This run uses the IHP SG13G2 PDK with a modified .lib file. The gates' delay, capacitance and power values were changed, so the results differ from those of the original IHP SG13G2. The other PDK files (.lef, .gds, wire RC) are unchanged.

==> src/rtl/serial2tcp_tx_arbiter.sv <==
// Round-robin, burst-locked arbiter sharing the serial2tcp sink byte stream among N_REQ requesters.
// Define SERIAL2TCP_ARB_TAG_EN to prefix every burst with a tag byte {4'hA, grant_id}.
module serial2tcp_tx_arbiter #(
  parameter int N_REQ     = 4,
  parameter int MAX_BURST = 16,
  localparam int IDW      = (N_REQ > 1) ? $clog2(N_REQ) : 1,
  localparam int CW       = $clog2(MAX_BURST + 1)
) (
  input  logic               sys_clk,
  input  logic               sys_rst_n,
  input  logic [N_REQ-1:0]   req_valid,
  output logic [N_REQ-1:0]   req_ready,
  input  logic [8*N_REQ-1:0] req_data,
  output logic               sink_valid,
  input  logic               sink_ready,
  output logic [7:0]         sink_data,
  output logic               grant_valid,
  output logic [IDW-1:0]     grant_id
);

`ifdef SERIAL2TCP_ARB_TAG_EN
  typedef enum logic [1:0] {S_IDLE, S_GRANT, S_TAG} state_t;
`else
  typedef enum logic [0:0] {S_IDLE, S_GRANT} state_t;
`endif

  state_t         state, state_nxt;
  logic [IDW-1:0] grant_id_nxt;
  logic [CW-1:0]  burst_cnt, burst_cnt_nxt;
  logic           load_en;
  logic           load;
  logic [7:0]     load_byte;
  logic           cur_valid;
  logic           pick_found;
  logic [IDW-1:0] pick_id;
  logic [IDW-1:0] scan_id;
  logic [7:0]     req_byte [N_REQ];

  for (genvar g = 0; g < N_REQ; g++) begin : g_unpack
    assign req_byte[g] = req_data[8*g +: 8];
  end

  assign load_en     = !sink_valid || sink_ready;
  assign cur_valid   = req_valid[grant_id];
  assign grant_valid = (state != S_IDLE);

  // Search starts one past the last winner so every requester gets a turn.
  always_comb begin
    pick_found = 1'b0;
    pick_id    = grant_id;
    scan_id    = grant_id;
    for (int k = 0; k < N_REQ; k++) begin
      scan_id = (scan_id == IDW'(N_REQ - 1)) ? '0 : scan_id + 1'b1;
      if (!pick_found && req_valid[scan_id]) begin
        pick_found = 1'b1;
        pick_id    = scan_id;
      end
    end
  end

  always_comb begin
    state_nxt     = state;
    grant_id_nxt  = grant_id;
    burst_cnt_nxt = burst_cnt;
    req_ready     = '0;
    load          = 1'b0;
    load_byte     = req_byte[grant_id];
    case (state)
      S_IDLE: begin
        if (pick_found) begin
          grant_id_nxt  = pick_id;
          burst_cnt_nxt = '0;
`ifdef SERIAL2TCP_ARB_TAG_EN
          state_nxt     = S_TAG;
`else
          state_nxt     = S_GRANT;
`endif
        end
      end
`ifdef SERIAL2TCP_ARB_TAG_EN
      S_TAG: begin
        load_byte = {4'hA, 4'(grant_id)};
        if (load_en) begin
          load      = 1'b1;
          state_nxt = S_GRANT;
        end
      end
`endif
      S_GRANT: begin
        req_ready[grant_id] = load_en;
        if (cur_valid && load_en) begin
          load          = 1'b1;
          burst_cnt_nxt = burst_cnt + 1'b1;
          if (burst_cnt_nxt == CW'(MAX_BURST)) state_nxt = S_IDLE;
        end
        // Losing valid ends the burst even while the sink is stalled.
        if (!cur_valid) state_nxt = S_IDLE;
      end
      default: state_nxt = S_IDLE;
    endcase
  end

  always_ff @(posedge sys_clk or negedge sys_rst_n) begin
    if (!sys_rst_n) begin
      state     <= S_IDLE;
      grant_id  <= IDW'(N_REQ - 1);
      burst_cnt <= '0;
    end else begin
      state     <= state_nxt;
      grant_id  <= grant_id_nxt;
      burst_cnt <= burst_cnt_nxt;
    end
  end

  // One-entry output stage: data only moves when the slot is empty or draining.
  always_ff @(posedge sys_clk or negedge sys_rst_n) begin
    if (!sys_rst_n) begin
      sink_valid <= 1'b0;
      sink_data  <= '0;
    end else if (load) begin
      sink_valid <= 1'b1;
      sink_data  <= load_byte;
    end else if (sink_ready) begin
      sink_valid <= 1'b0;
    end
  end

endmodule

==> config.mk <==
export PLATFORM = ihp-sg13g2
export DESIGN_NAME = serial2tcp_tx_arbiter
export DESIGN_NICKNAME = d
export VERILOG_FILES = /design/src/rtl/serial2tcp_tx_arbiter.sv
export SDC_FILE = /design/constraint.sdc
export NUM_CORES = 1
export LEC_CHECK = 0
export BUFFER_PORTS_ARGS = -buffer_cell sg13g2_buf_2
export CAP_MARGIN = 20
export CORE_MARGIN = 24
export CORE_UTILIZATION = 30
export DETAILED_ROUTE_END_ITERATION = 12
export LIB_FILES = /design/modified/sg13g2_stdcell_typ_1p20V_25C.lib
export SYNTH_ARGS = -nofsm -noshare
export SYNTH_HDL_FRONTEND = slang
export SYNTH_SLANG_ARGS = --single-unit
==> constraint.sdc <==
create_clock -name sys_clk -period 2.4 [get_ports sys_clk]
set_input_delay 0.48 -clock sys_clk [delete_from_list [all_inputs] [get_ports sys_clk]]
set_output_delay 0.48 -clock sys_clk [all_outputs]
set_load 0.02 [all_outputs]
==> ihp-sg13g2_excerpts/config.mk <==
# From ihp-sg13g2/config.mk (excerpt)
# The design's config.mk overrides what is set with ?=.
export DONT_USE_CELLS += \
sg13g2_lgcp_1 \
sg13g2_sighold \
sg13g2_slgcp_1 \
sg13g2_dfrbp_2
export CORE_MARGIN ?= 17.5
export PLACE_DENSITY ?= 0.65
export MIN_ROUTING_LAYER    ?= Metal2
export MAX_ROUTING_LAYER    ?= Metal5
==> ihp-sg13g2_excerpts/tech.lef <==
# From ihp-sg13g2/lef/sg13g2_tech.lef (excerpt)
LAYER Metal1
  TYPE ROUTING ;
  DIRECTION HORIZONTAL ;
  PITCH 0.42 ;
  WIDTH 0.16 ;
END Metal1
LAYER Metal2
  TYPE ROUTING ;
  DIRECTION VERTICAL ;
  PITCH 0.48 ;
  WIDTH 0.20 ;
END Metal2
LAYER Metal3
  TYPE ROUTING ;
  DIRECTION HORIZONTAL ;
  PITCH 0.42 ;
  WIDTH 0.20 ;
END Metal3
LAYER Metal4
  TYPE ROUTING ;
  DIRECTION VERTICAL ;
  PITCH 0.48 ;
  WIDTH 0.20 ;
END Metal4
LAYER Metal5
  TYPE ROUTING ;
  DIRECTION HORIZONTAL ;
  PITCH 0.42 ;
  WIDTH 0.20 ;
END Metal5
# From ihp-sg13g2/lef/sg13g2_stdcell.lef (excerpt)
SITE CoreSite
  CLASS CORE ;
  SIZE 0.48 BY 3.78 ;
END CoreSite
==> ihp-sg13g2_excerpts/setRC.tcl <==
# From ihp-sg13g2/setRC.tcl (excerpt)
# kohm/um and pF/um, for estimates until the routed wires are extracted.
set_layer_rc -layer Metal2 -resistance 2.53519E-03 -capacitance 1.69121E-04
set_layer_rc -layer Metal3 -resistance 1.54329E-03 -capacitance 1.82832E-04
set_layer_rc -layer Metal4 -resistance 6.31424E-04 -capacitance 1.66454E-04
set_layer_rc -layer Metal5 -resistance 6.84051E-04 -capacitance 8.57431E-05
set_wire_rc -signal -resistance 2.07259E-03 -capacitance 1.73072E-04
set_wire_rc -clock -resistance 2.48603E-03 -capacitance 1.44812E-04
==> ihp-sg13g2_excerpts/modified/cells.lib <==
/* modified .lib (not the original values) */
/* An excerpt, not the whole library; the values are the modified ones that the flow read. It holds,
   for a selection of cell families, the type with the most total area after synthesis of the first
   run. It also covers part of the worst setup path after layout of the first run. Delay tables are
   given for some arcs of that path, cut to the rows and columns near its slews and loads. The other
   tables are samples, cut to their first index points. Everything else is left out. */
/* /design/modified/sg13g2_stdcell_typ_1p20V_25C.lib (modified) */
library (sg13g2_stdcell_typ_1p20V_25C) {
  delay_model : table_lookup;
  capacitive_load_unit (1,pf);
  leakage_power_unit : "1pW";
  time_unit : "1ns";
  voltage_unit : "1V";
  nom_voltage : 1.2;
  power_lut_template (POWER_7x7ds1) {
    variable_1 : input_transition_time;
    variable_2 : total_output_net_capacitance;
  }
  lu_table_template (TIMING_DELAY_7x7ds1) {
    variable_1 : input_net_transition;
    variable_2 : total_output_net_capacitance;
  }
  power_lut_template (passive_POWER_7x1ds1) {
    variable_1 : input_transition_time;
  }
  cell (sg13g2_a22oi_1) {
    area : 10.8486;
    cell_leakage_power : 206.909;
    pin (Y) {
      direction : "output";
      function : "!((A1*A2)+(B1*B2))";
      timing () {
        related_pin : "A1";
        timing_sense : negative_unate;
        timing_type : combinational;
        cell_rise (TIMING_DELAY_7x7ds1) {
          index_1 ("0.0186, 0.0966");
          index_2 ("0.001, 0.0234, 0.039");
          values ( \
            "0.0410972, 0.141018, 0.209563", \
            "0.0623413, 0.166331, 0.235159" \
          );
        }
      }
    }
    pin (A1) {
      direction : "input";
      capacitance : 0.002576;
    }
    pin (A2) {
      direction : "input";
      capacitance : 0.00256942;
    }
    pin (B1) {
      direction : "input";
      capacitance : 0.00252143;
    }
    pin (B2) {
      direction : "input";
      capacitance : 0.00250277;
    }
  }
  cell (sg13g2_and2_1) {
    area : 9.072;
    cell_leakage_power : 149.995;
    pin (X) {
      direction : "output";
      function : "(A*B)";
      timing () {
        related_pin : "A";
        timing_sense : positive_unate;
        timing_type : combinational;
        cell_rise (TIMING_DELAY_7x7ds1) {
          index_1 ("0.0186, 0.0966, 0.174");
          index_2 ("0.001, 0.0234");
          values ( \
            "0.0391155, 0.0796984", \
            "0.0581074, 0.0992645", \
            "0.0705705, 0.112215" \
          );
        }
      }
    }
    pin (A) {
      direction : "input";
      capacitance : 0.00274596;
    }
    pin (B) {
      direction : "input";
      capacitance : 0.00273901;
    }
  }
  cell (sg13g2_buf_2) {
    area : 9.072;
    pin (X) {
      direction : "output";
      function : "A";
      timing () {
        related_pin : "A";
        timing_sense : positive_unate;
        timing_type : combinational;
        cell_rise (TIMING_DELAY_7x7ds1) {
          index_1 ("0.0186, 0.0966, 0.174");
          index_2 ("0.001, 0.0468");
          values ( \
            "0.0437333, 0.0984376", \
            "0.0729366, 0.128484", \
            "0.0918317, 0.148535" \
          );
        }
      }
    }
    pin (A) {
      direction : "input";
      capacitance : 0.00225256;
    }
  }
  cell (sg13g2_buf_8) {
    area : 23.5872;
    cell_leakage_power : 962.839;
    pin (X) {
      direction : "output";
      function : "A";
      internal_power () {
        related_pin : "A";
        rise_power (POWER_7x7ds1) {
          index_1 ("0.0186, 0.0966");
          index_2 ("0.001, 0.1872, 0.312");
          values ( \
            "0.061633, 0.0686819, 0.0690385", \
            "0.0604189, 0.0652965, 0.066983" \
          );
        }
      }
    }
    pin (A) {
      direction : "input";
      capacitance : 0.00736657;
    }
  }
  cell (sg13g2_dfrbpq_1) {
    area : 48.9888;
    cell_leakage_power : 592.199;
    pin (Q) {
      direction : "output";
      function : "IQ";
      timing () {
        related_pin : "CLK";
        timing_sense : non_unate;
        timing_type : rising_edge;
        cell_rise (TIMING_DELAY_7x7ds1) {
          index_1 ("0.0186, 0.0966, 0.174");
          index_2 ("0.001, 0.0234, 0.039");
          values ( \
            "0.114108, 0.161736, 0.193357", \
            "0.141535, 0.189582, 0.221288", \
            "0.160273, 0.208232, 0.23993" \
          );
        }
      }
    }
    pin (CLK) {
      direction : "input";
      capacitance : 0.00332362;
      internal_power () {
        rise_power (passive_POWER_7x1ds1) {
          index_1 ("0.0186, 0.0966");
          values ( \
            "0.0111573, 0.0107671" \
          );
        }
      }
    }
    pin (D) {
      direction : "input";
      capacitance : 0.00170354;
    }
    pin (RESET_B) {
      direction : "input";
      capacitance : 0.00610399;
    }
    ff (IQ,IQN) {
      clear : "RESET_B'";
      clocked_on : "CLK";
      next_state : "D";
    }
  }
  cell (sg13g2_inv_1) {
    area : 5.4432;
    cell_leakage_power : 95.7649;
    pin (Y) {
      direction : "output";
      function : "!(A)";
      timing () {
        related_pin : "A";
        timing_sense : negative_unate;
        timing_type : combinational;
        cell_rise (TIMING_DELAY_7x7ds1) {
          index_1 ("0.0186, 0.0966");
          index_2 ("0.001, 0.0234, 0.039");
          values ( \
            "0.0141896, 0.0585789, 0.0884145", \
            "0.027485, 0.0878915, 0.118916" \
          );
        }
      }
    }
    pin (A) {
      direction : "input";
      capacitance : 0.00283878;
    }
  }
  cell (sg13g2_mux4_1) {
    area : 38.1024;
    cell_leakage_power : 632.366;
    pin (X) {
      direction : "output";
      function : "(A0*(!S0*!S1))+(A1*(S0*!S1))+(A2*(!S0*S1))+(A3*(S0*S1))";
      timing () {
        related_pin : "A0";
        timing_sense : positive_unate;
        timing_type : combinational;
        cell_rise (TIMING_DELAY_7x7ds1) {
          index_1 ("0.0186, 0.0966, 0.174");
          index_2 ("0.001, 0.0234, 0.039");
          values ( \
            "0.122369, 0.193286, 0.233306", \
            "0.151697, 0.222734, 0.26277", \
            "0.176223, 0.248104, 0.288158" \
          );
        }
      }
      internal_power () {
        related_pin : "S1";
        rise_power (POWER_7x7ds1) {
          index_1 ("0.0186, 0.0966, 0.174");
          index_2 ("0.001, 0.0234, 0.039");
          values ( \
            "0.0135344, 0.0140789, 0.0141621", \
            "0.0140684, 0.0147279, 0.0147712", \
            "0.0145633, 0.0150622, 0.0151932" \
          );
        }
      }
    }
    pin (A0) {
      direction : "input";
      capacitance : 0.00261546;
    }
    pin (A1) {
      direction : "input";
      capacitance : 0.00259416;
    }
    pin (A2) {
      direction : "input";
      capacitance : 0.00261419;
    }
    pin (A3) {
      direction : "input";
      capacitance : 0.00267224;
    }
    pin (S0) {
      direction : "input";
      capacitance : 0.00775385;
    }
    pin (S1) {
      direction : "input";
      capacitance : 0.00471697;
    }
  }
  cell (sg13g2_nand2_1) {
    area : 7.2576;
    cell_leakage_power : 74.746;
    pin (Y) {
      direction : "output";
      function : "!(A*B)";
    }
    pin (A) {
      direction : "input";
      capacitance : 0.00337654;
    }
    pin (B) {
      direction : "input";
      capacitance : 0.0034844;
    }
  }
  cell (sg13g2_nand2b_2) {
    area : 14.5152;
    pin (Y) {
      direction : "output";
      function : "!(!A_N*B)";
      timing () {
        related_pin : "A_N";
        timing_sense : positive_unate;
        timing_type : combinational;
        cell_rise (TIMING_DELAY_7x7ds1) {
          index_1 ("0.0186, 0.0966");
          index_2 ("0.001, 0.0468, 0.078");
          values ( \
            "0.0665424, 0.133505, 0.176174", \
            "0.105168, 0.172747, 0.215436" \
          );
        }
      }
    }
    pin (A_N) {
      direction : "input";
      capacitance : 0.00257363;
    }
    pin (B) {
      direction : "input";
      capacitance : 0.00657032;
    }
  }
  cell (sg13g2_nand3_1) {
    area : 9.072;
    pin (Y) {
      direction : "output";
      function : "!(A*B*C)";
      timing () {
        related_pin : "C";
        timing_sense : negative_unate;
        timing_type : combinational;
        cell_fall (TIMING_DELAY_7x7ds1) {
          index_1 ("0.0966, 0.174");
          index_2 ("0.001, 0.0234");
          values ( \
            "0.081235, 0.219288", \
            "0.0978912, 0.245179" \
          );
        }
      }
    }
    pin (A) {
      direction : "input";
      capacitance : 0.00336933;
    }
    pin (B) {
      direction : "input";
      capacitance : 0.0035211;
    }
    pin (C) {
      direction : "input";
      capacitance : 0.00348563;
    }
  }
  cell (sg13g2_nor2_1) {
    area : 7.2576;
    cell_leakage_power : 139.311;
    pin (Y) {
      direction : "output";
      function : "!(A+B)";
      timing () {
        related_pin : "B";
        timing_sense : negative_unate;
        timing_type : combinational;
        cell_rise (TIMING_DELAY_7x7ds1) {
          index_1 ("0.0186, 0.0966");
          index_2 ("0.001, 0.0234, 0.039");
          values ( \
            "0.0262283, 0.124234, 0.190903", \
            "0.0431555, 0.150359, 0.217102" \
          );
        }
      }
    }
    pin (A) {
      direction : "input";
      capacitance : 0.00282783;
    }
    pin (B) {
      direction : "input";
      capacitance : 0.00271473;
    }
  }
  cell (sg13g2_o21ai_1) {
    area : 9.072;
    cell_leakage_power : 174.763;
    pin (Y) {
      direction : "output";
      function : "!((A1+A2)*B1)";
      timing () {
        related_pin : "A1";
        timing_sense : negative_unate;
        timing_type : combinational;
        cell_rise (TIMING_DELAY_7x7ds1) {
          index_1 ("0.0186, 0.0966, 0.174");
          index_2 ("0.001, 0.0234, 0.039");
          values ( \
            "0.0461206, 0.154303, 0.228379", \
            "0.0657903, 0.176662, 0.250934", \
            "0.07858, 0.195798, 0.270341" \
          );
        }
      }
    }
    pin (A1) {
      direction : "input";
      capacitance : 0.00279839;
    }
    pin (A2) {
      direction : "input";
      capacitance : 0.0027727;
    }
    pin (B1) {
      direction : "input";
      capacitance : 0.00266399;
    }
  }
  cell (sg13g2_xnor2_1) {
    area : 14.5152;
    cell_leakage_power : 284.36;
    pin (Y) {
      direction : "output";
      function : "!(A^B)";
      timing () {
        related_pin : "A";
        timing_sense : non_unate;
        timing_type : combinational;
        cell_rise (TIMING_DELAY_7x7ds1) {
          index_1 ("0.0186, 0.0966, 0.174");
          index_2 ("0.001, 0.0234, 0.039");
          values ( \
            "0.041885, 0.14354, 0.212787", \
            "0.0630921, 0.168309, 0.237837", \
            "0.0762663, 0.189703, 0.259831" \
          );
        }
      }
    }
    pin (A) {
      direction : "input";
      capacitance : 0.00680237;
    }
    pin (B) {
      direction : "input";
      capacitance : 0.00615686;
    }
  }
}
# results with the modified .lib
=== Word-level counts from Yosys, hierarchy flattened ===
Index checks and enable logic that the tools add are counted.

* Add/sub/neg operators: 5
* Magnitude comparators: 7
* Equal/unequal tests: 7
* Multiplexer cells: 40
* Bitwise gates (word level): 3
* Reduce and logical (&&, ||, !) cells: 14

{| class="wikitable"
|+ Operator list
! kind !! count
|-
| $mux 1 || 18
|-
| $bmux 8 s2 || 1
|-
| $mux 2 || 8
|-
| $mux 8 || 2
|-
| $lt 2x3->1 const B || 5
|-
| $bmux 1 s2 || 5
|-
| $mux 5 || 2
|-
| $pmux 5 s2 || 1
|-
| $add 2x1->2 const B || 4
|-
| $eq 2x2->1 const B || 4
|-
| $add 5x1->5 const B || 1
|-
| $eq 5x5->1 const B || 1
|-
| $logic_and 1x1->1 || 5
|-
| $and 4x4->4 || 1
|-
| $logic_not 1->1 || 4
|-
| $mux 4 || 1
|-
| $reduce_bool 4->1 || 1
|-
| $ge 3x3->1 const B || 1
|-
| $not 2->3 || 1
|-
| $reduce_and 3->1 || 1
|-
| $demux 1 s2 || 1
|-
| $ge 2x1->1 const B || 1
|-
| $ne 2x1->1 const B || 1
|-
| $ne 2x2->1 const B || 1
|-
| other kinds (5) || 5
|}

* Register bits: 17
* Input bits: 39
* Output and inout port bits: 16
* Logic and storage cells: 81

=== Longest topological paths before layout ===
Gate-level depths: netlist of the first run.

* Depth after elaboration: 16
* Mapped depth: 6
* Gate-level depth less buffers: 5

=== Worst setup path before layout of the first run ===
No wires, ideal clock.

* Path type: input-to-output
* Start: input port sink_ready
* End: output port req_ready[3]
* Arrival time: 0.822 ns
* Required time: 1.920 ns
* Slack: 1.098 ns
* Stages: 3
* Path buffers: 0
* Cell sequence: nand2b_2 -> nand2_1 -> nor3_1

* Cells in the longest elaborated chain, start to end: 3

{| class="wikitable"
|+ Ends and longest elaborated chain
! item !! line !! RTL
|-
| start: declaration || 15 || <nowiki>input logic sink_ready,</nowiki>
|-
| $logic_or 1x1->1 || 43 || <nowiki>assign load_en = !sink_valid || sink_ready;</nowiki>
|-
| $and 4x4->4 (no line) || -- ||
|-
| $mux 4 || 68 || <nowiki>case (state)</nowiki>
|-
| end: declaration || 12 || <nowiki>output logic [N_REQ-1:0] req_ready,</nowiki>
|}

No other way between the ends.

=== Final worst setup path of the first run ===
* Start: input port sink_ready
* End: output port req_ready[0]

Same word-level chain as after synthesis.

=== Use of the excerpt's cells after synthesis of the first run ===
{| class="wikitable"
|+ Instances and area
! cell !! count !! area of all instances (um2)
|-
| dfrbpq_1 || 17 || 832.8
|-
| mux4_1 || 9 || 342.9
|-
| buf_8 || 3 || 70.8
|-
| nor2_1 || 9 || 65.3
|-
| xnor2_1 || 4 || 58.1
|-
| o21ai_1 || 6 || 54.4
|-
| nand2_1 || 7 || 50.8
|-
| nand3_1 || 5 || 45.4
|-
| inv_1 || 6 || 32.7
|-
| a22oi_1 || 3 || 32.5
|-
| and2_1 || 2 || 18.1
|-
| buf_2 || 2 || 18.1
|-
| nand2b_2 || 1 || 14.5
|-
| types not in the excerpt (13) || 30 || 410.1
|-
| total || 104 || 2,046.5
|}

=== Worst setup path after layout of the first run, arc by arc ===
Extracted parasitics: loads include the wires, and delays are computed at the effective capacitance, not at the whole load.

* Path type: input-to-output
* Input arrival: 0.4800 ns

{| class="wikitable"
|+ Arcs
! cell !! timing arc !! edge in and out !! wire delay to the input (ns) !! input slew (ns) !! load (pF) !! cell delay (ns)
|-
| buf_2 || A to X || rise to rise || 0.0001 || 0.0002 || 0.0040 || 0.0403
|-
| nand2b_2 || A_N to Y || rise to rise || 0.0000 || 0.0152 || 0.0434 || 0.1262
|-
| nand3_1 || C to Y || rise to fall || 0.0009 || 0.0996 || 0.0062 || 0.1140
|-
| nor2_1 || B to Y || fall to rise || 0.0000 || 0.0830 || 0.0028 || 0.0489
|-
| buf_2 || A to X || rise to rise || 0.0000 || 0.0400 || 0.0253 || 0.0806
|}

* Arrival time: 0.8916 ns
* Required time: 1.9200 ns
* Slack: 1.0284 ns

# results with the modified .lib
==> results.json, run 1 <==
{
  "status": "finished clean",
  "ctsHoldBuffers": 0,
  "layout_common_cells": "buf_2, dfrbpq_1, nor2_1, mux4_1, mux2_1",
  "avgViaCountPerCell": 6.012,
  "synthCells": 104,
  "cts-resized-gates": 0,
  "r2r-start": "grant_id[0]$_DFFE_PN1P_",
  "io_pins": 55,
  "syn_to_final_growth_pct": 26.33,
  "rsz0062_at_grt": "false",
  "ir_worst_vdd_uv": 4671,
  "root_buffer": "buf_4",
  "crit_end": "req_ready[0]",
  "synth_compound_area_frac": 0.06555,
  "synthSimpleGateAreaFrac": 0.1507,
  "drive_above_1_share": 0.3855,
  "dr.pass1.iters": 4,
  "grt_use_total": 0.04138,
  "regToRegSetupSlack_ps": 1240,
  "grt_pass1_vias": 1018,
  "synth_comb_area_leader": "multiplexers",
  "pwr-share-comb": 0.513,
  "die_h_um": 130.6,
  "ys_types": 26,
  "post-cts-setup-buffer-count": 0,
  "r2r-end": "sink_data[2]$_DFFE_PN0P_",
  "place_area_um2": 2469,
  "yosys.area.top_type_share": 0.4069,
  "drv_slew": 0,
  "cp_num_buf_inv": 2,
  "worst_pin_slew_ps": 415.4,
  "arrival_ps": 890,
  "final_common_cell": "buf_2",
  "end_kind": "primary output",
  "drt-initial-drc-count": 74,
  "power.internal_mw": 1.386,
  "synth_mux_area_frac": 0.2571,
  "holdCritPathClass": "reg -> reg",
  "path_max_fanout": 8,
  "cp_top_family": "simple AND/OR/NAND/NOR gates",
  "grt_pass1_wl_um": 7696,
  "tapCellCount": 0,
  "finalNonFillerCells": 166,
  "yosysTopAreaCell": "dfrbpq_1",
  "ys_seq_elements": 17,
  "path_depth": 5,
  "grt_overflow_total": 0,
  "synth_area_per_cell_um2": 19.68,
  "num_rows": 21,
  "clkPwrFrac": 0.149,
  "h-tree-depth": 2,
  "critical_path.startpoint_type": "input port",
  "yosysWarningCount": 1,
  "hold_viol_final": 0,
  "fin_skew_ps": 3.957,
  "design_area_um2": 2586,
  "seq_power_share": 0.337,
  "clk_latency_ps": 140,
  "synthTopCellsByArea": "dfrbpq_1, mux4_1, mux2_1",
  "cts_num_sinks": 17,
  "p_switching_mw": 0.4620,
  "path_clk_slew_ps": 30,
  "via_count": 998,
  "cts_tree": "built",
  "grt_max_degree": 9,
  "drv_fanout": 0,
  "cts_made_buffers": 5,
  "dp.cells": 158,
  "path_class": "in -> out",
  "postRouteAntennaNets": 0,
  "ys_seq_area_frac": 0.4069,
  "syn_nets": 143,
  "dp_hpwl_um": 4431,
  "finalWirelength_um": 5255,
  "rr_worst_depth": 3,
  "drv_cap": 0,
  "die_area_um2": 17060,
  "path_cells": "buf_2 > nand2b_2 > nand3_1 > nor2_1 > buf_2",
  "antenna-diode-count": 0,
  "worst_path_max_delay_cell": "nand2b_2",
  "fin_crit_sh": 0.5715,
  "nFillCells": 419,
  "swShare": 0.2499,
  "core_area_um2": 6554,
  "nNetsFinal": 204,
  "die_w_um": 130.6,
  "setup_viol": 0,
  "cp_data_required_time_ps": 1920,
  "critPathLaunch": "sink_ready",
  "start_util": 0.3123,
  "cp_slowest_stage_delay_ps": 130,
  "drc": 0,
  "grt_antenna_before_repair": 0,
  "synth_xor_area_frac": 0.04256,
  "numPortBuffers": 54,
  "wl_per_cell_um": 31.66,
  "syn-cell-area_um2": 2047,
  "gp_congestion": 0.5975,
  "max_freq_ghz": 0.7291,
  "p_leak_nw": 266.3,
  "clockBufferDepth": 2,
  "cp_common_cell": "buf_2",
  "finalCriticalPeriod_ps": 1372,
  "fin_setup_tns_ps": 0,
  "relSlewSlack": 0.8343,
  "total_power_mw": 1.848,
  "power-per-cell-area_nw_per_um2": 714.9
}
[synthesized netlist by cell type]
cell,number
a21oi_1,2
a221oi_1,2
a22oi_1,3
and2_1,2
and3_1,1
buf_1,1
buf_2,2
buf_4,2
buf_8,3
dfrbpq_1,17
inv_1,6
mux2_1,9
mux2_2,1
mux4_1,9
nand2_1,7
nand2b_1,1
nand2b_2,1
nand3_1,5
nand4_1,2
nor2_1,9
nor2b_1,1
nor3_1,2
nor4_1,4
o21ai_1,6
xnor2_1,4
xor2_1,2
[tightest hold or removal path: stages, from the launching register on]
cell and delay [ps]:
dfrbpq_1 150, nand2_1 40, o21ai_1 30
[kinds of logic after synthesis]
logic type	Yosys count
multiplexers	19
XOR/XNOR	6
AO/OA/AOI/OAI	13
AND/OR/NAND/NOR	35
buffers and inverters	14
flip-flops	17
[per-layer routing]
layer | wire length, µm | global-route usage | vias to the layer above | part of all wire
Metal5 | 0 | 0 | - | 0
Metal3 | 2626 | 0.07166 | 24 | 0.50
Metal4 | 69 | 0 | 0 | 0.013
Metal1 | - | - | 524 | -
Metal2 | 2558 | 0.09651 | 450 | 0.49
[how the worst min path moves through the flow]
| stage | to | slack, ps | from | cells after the start |
|---|---|---|---|---|
| final | burst_cnt[4]$_DFFE_PN0P_ | 250 | burst_cnt[4]$_DFFE_PN0P_ | 2 |
| after global routing | burst_cnt[3]$_DFFE_PN0P_ | 250 | burst_cnt[3]$_DFFE_PN0P_ | 2 |
| after CTS | burst_cnt[4]$_DFFE_PN0P_ | 240 | burst_cnt[4]$_DFFE_PN0P_ | 2 |
| after detailed placement | burst_cnt[4]$_DFFE_PN0P_ | 240 | burst_cnt[4]$_DFFE_PN0P_ | 2 |
| after global placement | burst_cnt[4]$_DFFE_PN0P_ | 220 | burst_cnt[4]$_DFFE_PN0P_ | 2 |
| after floorplan | burst_cnt[4]$_DFFE_PN0P_ | 210 | burst_cnt[4]$_DFFE_PN0P_ | 2 |
[flip-flops by register name (all words and copies together), names as in the netlist]
name         flops
sink_valid       1
sink_data        8
grant_id         2
grant_valid      1
burst_cnt        5
[through the flow]
stage | hold slack, ps | setup WS (ps) | util
floorplan | 211.0 | 1098 | -
global placement | 223.7 | 973.7 | 0.3768
detailed placement | 235.9 | 894.5 | 0.3768
CTS | 243.6 | 1019 | 0.3945
global route | 254.1 | 950.3 | 0.3945
finish | 245.9 | 1028 | 0.3945
[layout make-up]
type / count / area (µm²) / area share
timing repair buffer: 62 / 547.9 / 0.2119
inverter: 6 / 32.66 / 0.01263
sequential: 17 / 832.8 / 0.3221
multi-input combinational: 73 / 1056 / 0.4084
clock buffer: 8 / 116.1 / 0.04491
[power groups by stage]
stage | Combinational, mW | Clock [mW] | Sequential (mW)
floorplan | 0.711 | 0 | 0.650
finish | 0.948 | 0.276 | 0.624
global route | 1.01 | 0.293 | 0.636
detailed placement | 0.957 | 0 | 0.627
CTS | 0.962 | 0.279 | 0.625
global placement | 0.936 | 0 | 0.628
Power figures use the tool's default switching activity.
==> run 2, diff against run 1 <==
==> constraint.sdc (replaced) <==
create_clock -name sys_clk -period 1.2 [get_ports sys_clk]
set_input_delay 0.24 -clock sys_clk [delete_from_list [all_inputs] [get_ports sys_clk]]
set_output_delay 0.24 -clock sys_clk [all_outputs]
set_load 0.02 [all_outputs]
# results with the modified .lib
==> results.json, run 2 (same netlist as run 1, synthesis figures left out) <==
{
  "status": "finished clean",
  "clkPwrFrac": 0.149,
  "setup_viol": 0,
  "ctsHoldBuffers": 0,
  "finalCriticalPeriod_ps": 1003,
  "grt_use_total": 0.04359,
  "power-per-cell-area_nw_per_um2": 1433,
  "cts-resized-gates": 0,
  "drive_above_1_share": 0.3832,
  "h-tree-depth": 2,
  "nNetsFinal": 205,
  "max_freq_ghz": 0.9968,
  "cts_num_sinks": 17,
  "biggestRegsByFlops": "sink_data: 8 flops, burst_cnt: 5 flops, grant_id: 2 flops",
  "wl_metal2_um": 2501,
  "finalWirelength_um": 5347,
  "dr.pass1.iters": 4,
  "numPortBuffers": 54,
  "pwr-share-comb": 0.515,
  "total_power_mw": 3.717,
  "drv_cap": 0,
  "core_area_um2": 6554,
  "clockBufferDepth": 2,
  "finalNonFillerCells": 167,
  "drv_slew": 0,
  "cts_tree": "built",
  "via_count": 998,
  "power.internal_mw": 2.781,
  "relSlewSlack": 0.9032,
  "tapCellCount": 0,
  "worst_path_max_delay_cell": "dfrbpq_1",
  "route.metal3.wl_um": 2758,
  "fin_crit_sh": 0.8360,
  "ir_worst_vdd_uv": 7495,
  "grt_pass1_vias": 1143,
  "path_clk_slew_ps": 40,
  "root_buffer": "buf_4",
  "grt_antenna_before_repair": 0,
  "gp_congestion": 0.6002,
  "antenna-diode-count": 0,
  "arrival_ps": 760,
  "worst_pin_slew_ps": 242.8,
  "clk_latency_ps": 140,
  "avgViaCountPerCell": 5.976,
  "nFillCells": 425,
  "r2r-end": "grant_id[1]$_DFFE_PN1P_",
  "grt_max_degree": 9,
  "start_util": 0.3123,
  "dp_hpwl_um": 4503,
  "cp_num_buf_inv": 2,
  "dp.cells": 159,
  "die_area_um2": 17060,
  "post-cts-setup-buffer-count": 0,
  "hold_viol_final": 0,
  "place_area_um2": 2477,
  "swShare": 0.2518,
  "die_h_um": 130.6,
  "grt_overflow_total": 0,
  "r2r-start": "grant_id[0]$_DFFE_PN1P_",
  "final_common_cell": "buf_2",
  "path_max_fanout": 8,
  "fin_skew_ps": 4.903,
  "seq_power_share": 0.336,
  "path_class": "reg -> out",
  "cp_slowest_stage_delay_ps": 230,
  "layout_common_cells": "buf_2, dfrbpq_1",
  "drt-initial-drc-count": 110,
  "regToRegSetupSlack_ps": 230,
  "fin_setup_tns_ps": 0,
  "rr_worst_depth": 5,
  "top_register": "sink_data",
  "fin_hold_ws_ps": 226.2,
  "wl_metal4_um": 87,
  "drc": 0,
  "num_rows": 21,
  "holdCritPathClass": "in -> async",
  "critical_path.startpoint_type": "flip-flop",
  "p_leak_nw": 263.8,
  "cp_data_required_time_ps": 960,
  "wl_per_cell_um": 32.02,
  "path_cells": "buf_1 > nand2b_1 > nor2_1 > buf_2",
  "die_w_um": 130.6,
  "io_pins": 55,
  "syn_to_final_growth_pct": 26.68,
  "p_switching_mw": 0.9358,
  "cts_made_buffers": 5,
  "cp_top_family": "buffers and inverters",
  "end_kind": "primary output",
  "largest_reg_flops": 8,
  "drv_fanout": 0,
  "postRouteAntennaNets": 0,
  "grt_pass1_wl_um": 8208,
  "rsz0062_at_grt": "false",
  "path_depth": 4,
  "design_area_um2": 2593
}
[run 2: power by group through the flow]
stage,combinational (mW),sequential [mW],clock (mW)
3_5_place_dp,1.93,1.26,0
3_3_place_gp,1.89,1.25,0
4_1_cts,1.94,1.25,0.562
2_1_floorplan,1.42,1.30,0
6_report,1.91,1.25,0.554
5_1_grt,2.04,1.28,0.587
[run 2: metal layers]
layer | GRT usage | part of all wire | vias to the layer above
Metal5 | 0 | 0 | -
Metal3 | 0.07840 | 0.52 | 20
Metal1 | - | - | 530
Metal4 | 0.001333 | 0.016 | 0
Metal2 | 0.09651 | 0.47 | 448
[run 2: worst max-delay path by stage]
stage | startpoint | end | slack [ps]
floorplan | req_valid[0] | sink_data[0]$_DFFE_PN0P_ | 300
global placement | req_valid[1] | burst_cnt[2]$_DFFE_PN0P_ | 210
detailed placement | req_valid[1] | burst_cnt[2]$_DFFE_PN0P_ | 190
CTS | grant_id[0]$_DFFE_PN1P_ | req_ready[2] | 180
global route | grant_id[0]$_DFFE_PN1P_ | req_ready[2] | 110
finish | grant_id[0]$_DFFE_PN1P_ | req_ready[2] | 200
[run 2: per-stage QoR]
stage            util  setup WS [ps]
5_1_grt        0.3956          109.9
4_1_cts        0.3956          184.2
2_1_floorplan       -          298.5
3_5_place_dp   0.3779          187.6
3_3_place_gp   0.3779          212.9
6_report       0.3956          196.8
[run 2: cell type report]
class | instances | area [µm²] | share of cell area
inverters | 6 | 32.66 | 0.01260
flip-flops and latches | 17 | 832.8 | 0.3212
repair buffers | 63 | 555.2 | 0.2141
multi-input cells | 73 | 1056 | 0.4073
clock buffers | 8 | 116.1 | 0.04479
==> run 3, diff against run 2 <==
--- a/config.mk
+++ b/config.mk
@@ -5,6 +5,7 @@
 export SDC_FILE = /design/constraint.sdc
 export NUM_CORES = 1
 export LEC_CHECK = 0
+export ABC_AREA = 1
 export BUFFER_PORTS_ARGS = -buffer_cell sg13g2_buf_2
 export CAP_MARGIN = 20
 export CORE_MARGIN = 24
==> constraint.sdc (replaced) <==
create_clock -name sys_clk -period 1 [get_ports sys_clk]
set_input_delay 0.2 -clock sys_clk [delete_from_list [all_inputs] [get_ports sys_clk]]
set_output_delay 0.2 -clock sys_clk [all_outputs]
set_load 0.02 [all_outputs]
# results with the modified .lib
==> results.json, run 3 <==
{
  "numPortBuffers": 54,
  "dr.pass1.iters": 4,
  "grt_pass1_vias": 1237,
  "nNetsFinal": 258,
  "regArea_um2": 836.4,
  "wl_metal4_um": 72,
  "dp_hpwl_um": 4393,
  "synth_compound_area_frac": 0.2157,
  "ys_types": 22,
  "route.metal3.wl_um": 2073,
  "yosysTopAreaCell": "dfrbpq_1",
  "die_h_um": 131,
  "die_area_um2": 17160,
  "drv_slew": 0,
  "yosys.area.top_type_share": 0.4031,
  "postRouteAntennaNets": 0,
  "holdCritPathClass": "reg -> reg",
  "finalCriticalPeriod_ps": 917.0,
  "syn_to_final_growth_pct": 29.06,
  "path_clk_slew_ps": 30,
  "regToRegSetupSlack_ps": 120,
  "ys_seq_elements": 17,
  "path_max_fanout": 8,
  "fin_skew_ps": 2.672,
  "yosysMostFrequentCell": "nor2_1",
  "utilization": 0.4070,
  "ys_top_cells_by_count": "nor2_1, dfrbpq_1, a22oi_1, o21ai_1, a21oi_1",
  "end_kind": "primary output",
  "yosysWarningCount": 1,
  "synth_area_per_cell_um2": 13.78,
  "wl_per_cell_um": 23.23,
  "cts_num_sinks": 17,
  "finalWirelength_um": 5111,
  "grt_pass1_wl_um": 7812,
  "clkPwrFrac": 0.154,
  "seq_power_share": 0.356,
  "root_buffer": "buf_4",
  "wl_metal2_um": 2965,
  "drv_fanout": 0,
  "cp_data_required_time_ps": 800,
  "grt_overflow_total": 0,
  "syn-cell-area_um2": 2067,
  "swShare": 0.3244,
  "worst_pin_slew_ps": 239.4,
  "p_switching_mw": 1.393,
  "multi_input_area_um2": 1058,
  "fin_hold_ws_ps": 211.7,
  "fin_setup_tns_ps": 0,
  "p_leak_nw": 260.1,
  "nFillCells": 440,
  "relSlewSlack": 0.9045,
  "cts_made_buffers": 5,
  "postLayoutSetupSlackWorst_ps": 83.01,
  "pwr-share-comb": 0.491,
  "antenna-diode-count": 0,
  "start_util": 0.3153,
  "die_w_um": 131,
  "power-per-cell-area_nw_per_um2": 1610,
  "status": "finished clean",
  "drv_cap": 0,
  "synthSimpleGateAreaFrac": 0.2819,
  "top_register": "sink_data",
  "drt-initial-drc-count": 45,
  "core_area_um2": 6554,
  "arrival_ps": 720,
  "setup_viol": 0,
  "clk_latency_ps": 140,
  "biggestRegsByFlops": "sink_data: 8 flops, burst_cnt: 5 flops, grant_id: 2 flops",
  "clockBufferDepth": 2,
  "drive_above_1_share": 0.3455,
  "ys_seq_area_frac": 0.4031,
  "synth_xor_area_frac": 0.01405,
  "critical_path.startpoint_type": "flip-flop",
  "syn_nets": 189,
  "gp_congestion": 0.4916,
  "path_class": "reg -> out",
  "fin_crit_sh": 0.9170,
  "ys.flop_type": "dfrbpq_1",
  "ir_worst_vdd_uv": 6408,
  "avgViaCountPerCell": 5.427,
  "grt_max_degree": 9,
  "post-cts-setup-buffer-count": 0,
  "synthCells": 150,
  "synth_mux_area_frac": 0,
  "synthTopCellsByArea": "dfrbpq_1, nor2_1, a22oi_1",
  "tapCellCount": 0,
  "power.internal_mw": 2.902,
  "max_freq_ghz": 1.091,
  "dp_slack_ps": 93.27,
  "h-tree-depth": 2,
  "grt_use_total": 0.04139,
  "via_count": 1194,
  "largest_reg_flops": 8,
  "num_rows": 21,
  "layout_common_cells": "buf_2, nor2_1, o21ai_1, a22oi_1, dfrbpq_1",
  "io_pins": 55,
  "drc": 0,
  "synth_comb_area_leader": "simple AND/OR/NAND/NOR gates",
  "rsz0062_at_grt": "false",
  "hold_viol_final": 0,
  "cts_tree": "built",
  "final_common_cell": "buf_2",
  "grt_antenna_before_repair": 0
}
[run 3: worst max-delay path, stage by stage, from the launching register on]
cell and delay (ps):
dfrbpq_2 160, buf_2 80, inv_8 20, nor2_2 60, buf_2 100, nor2b_1 70, buf_2 80
[run 3: final timing paths]
check	from	end	cells after the start
max	grant_id[0]$_DFFE_PN1P_	req_ready[2]	6
min	sink_data[6]$_DFFE_PN0P_	sink_data[6]$_DFFE_PN0P_	2
max reg2reg	grant_id[0]$_DFFE_PN1P_	burst_cnt[0]$_DFFE_PN0P_	9
min reg2reg	sink_data[6]$_DFFE_PN0P_	sink_data[6]$_DFFE_PN0P_	2
max in group asynchronous	sys_rst_n	sink_data[5]$_DFFE_PN0P_	2
min in group asynchronous	sys_rst_n	burst_cnt[4]$_DFFE_PN0P_	1
[run 3: cell families (layout without fill, tap and decap cells)]
| family | after synthesis | count (layout) |
|---|---|---|
| AND/OR/NAND/NOR | 70 | 70 |
| AO/OA/AOI/OAI | 46 | 46 |
| flip-flops | 17 | 17 |
| buffers and inverters | 15 | 85 |
| XOR/XNOR | 2 | 2 |
[run 3: metrics by stage]
| stage | power [mW] | instances | cell area (µm²) |
|---|---|---|---|
| after floorplan | 3.116 | 150 | 2067 |
| after global placement | 3.637 | 212 | 2546 |
| after detailed placement | 3.640 | 212 | 2546 |
| after CTS | 4.323 | 220 | 2664 |
| after global routing | 4.611 | 220 | 2667 |
| final | 4.295 | 220 | 2667 |
[run 3: layout make-up]
class / count / area share
inverters: 12 / 0.03129
flip-flops and latches: 17 / 0.3136
repair buffers: 65 / 0.2150
multi-input cells: 118 / 0.3966
clock buffers: 8 / 0.04354
[run 3: power by group through the flow]
stage               Combinational [mW]  Sequential, mW  Clock [mW]
finish                            2.11            1.53       0.659
global route                      2.35            1.56       0.703
CTS                               2.12            1.53       0.672
detailed placement                2.11            1.53           0
global placement                  2.11            1.53           0
floorplan                         1.53            1.59           0
[run 3: metal layers]
metal,vias to the layer above,GRT usage,part of all wire
Metal5,-,0,0
Metal4,0,0,0.014
Metal3,14,0.06165,0.41
Metal2,518,0.1096,0.58
Metal1,662,-,-
[run 3: timing repair]
item / in CTS / in global routing
endpoints found under the setup margin: 1 / 3
hold buffers: 0 / 0
gates resized for setup: 1 / 2
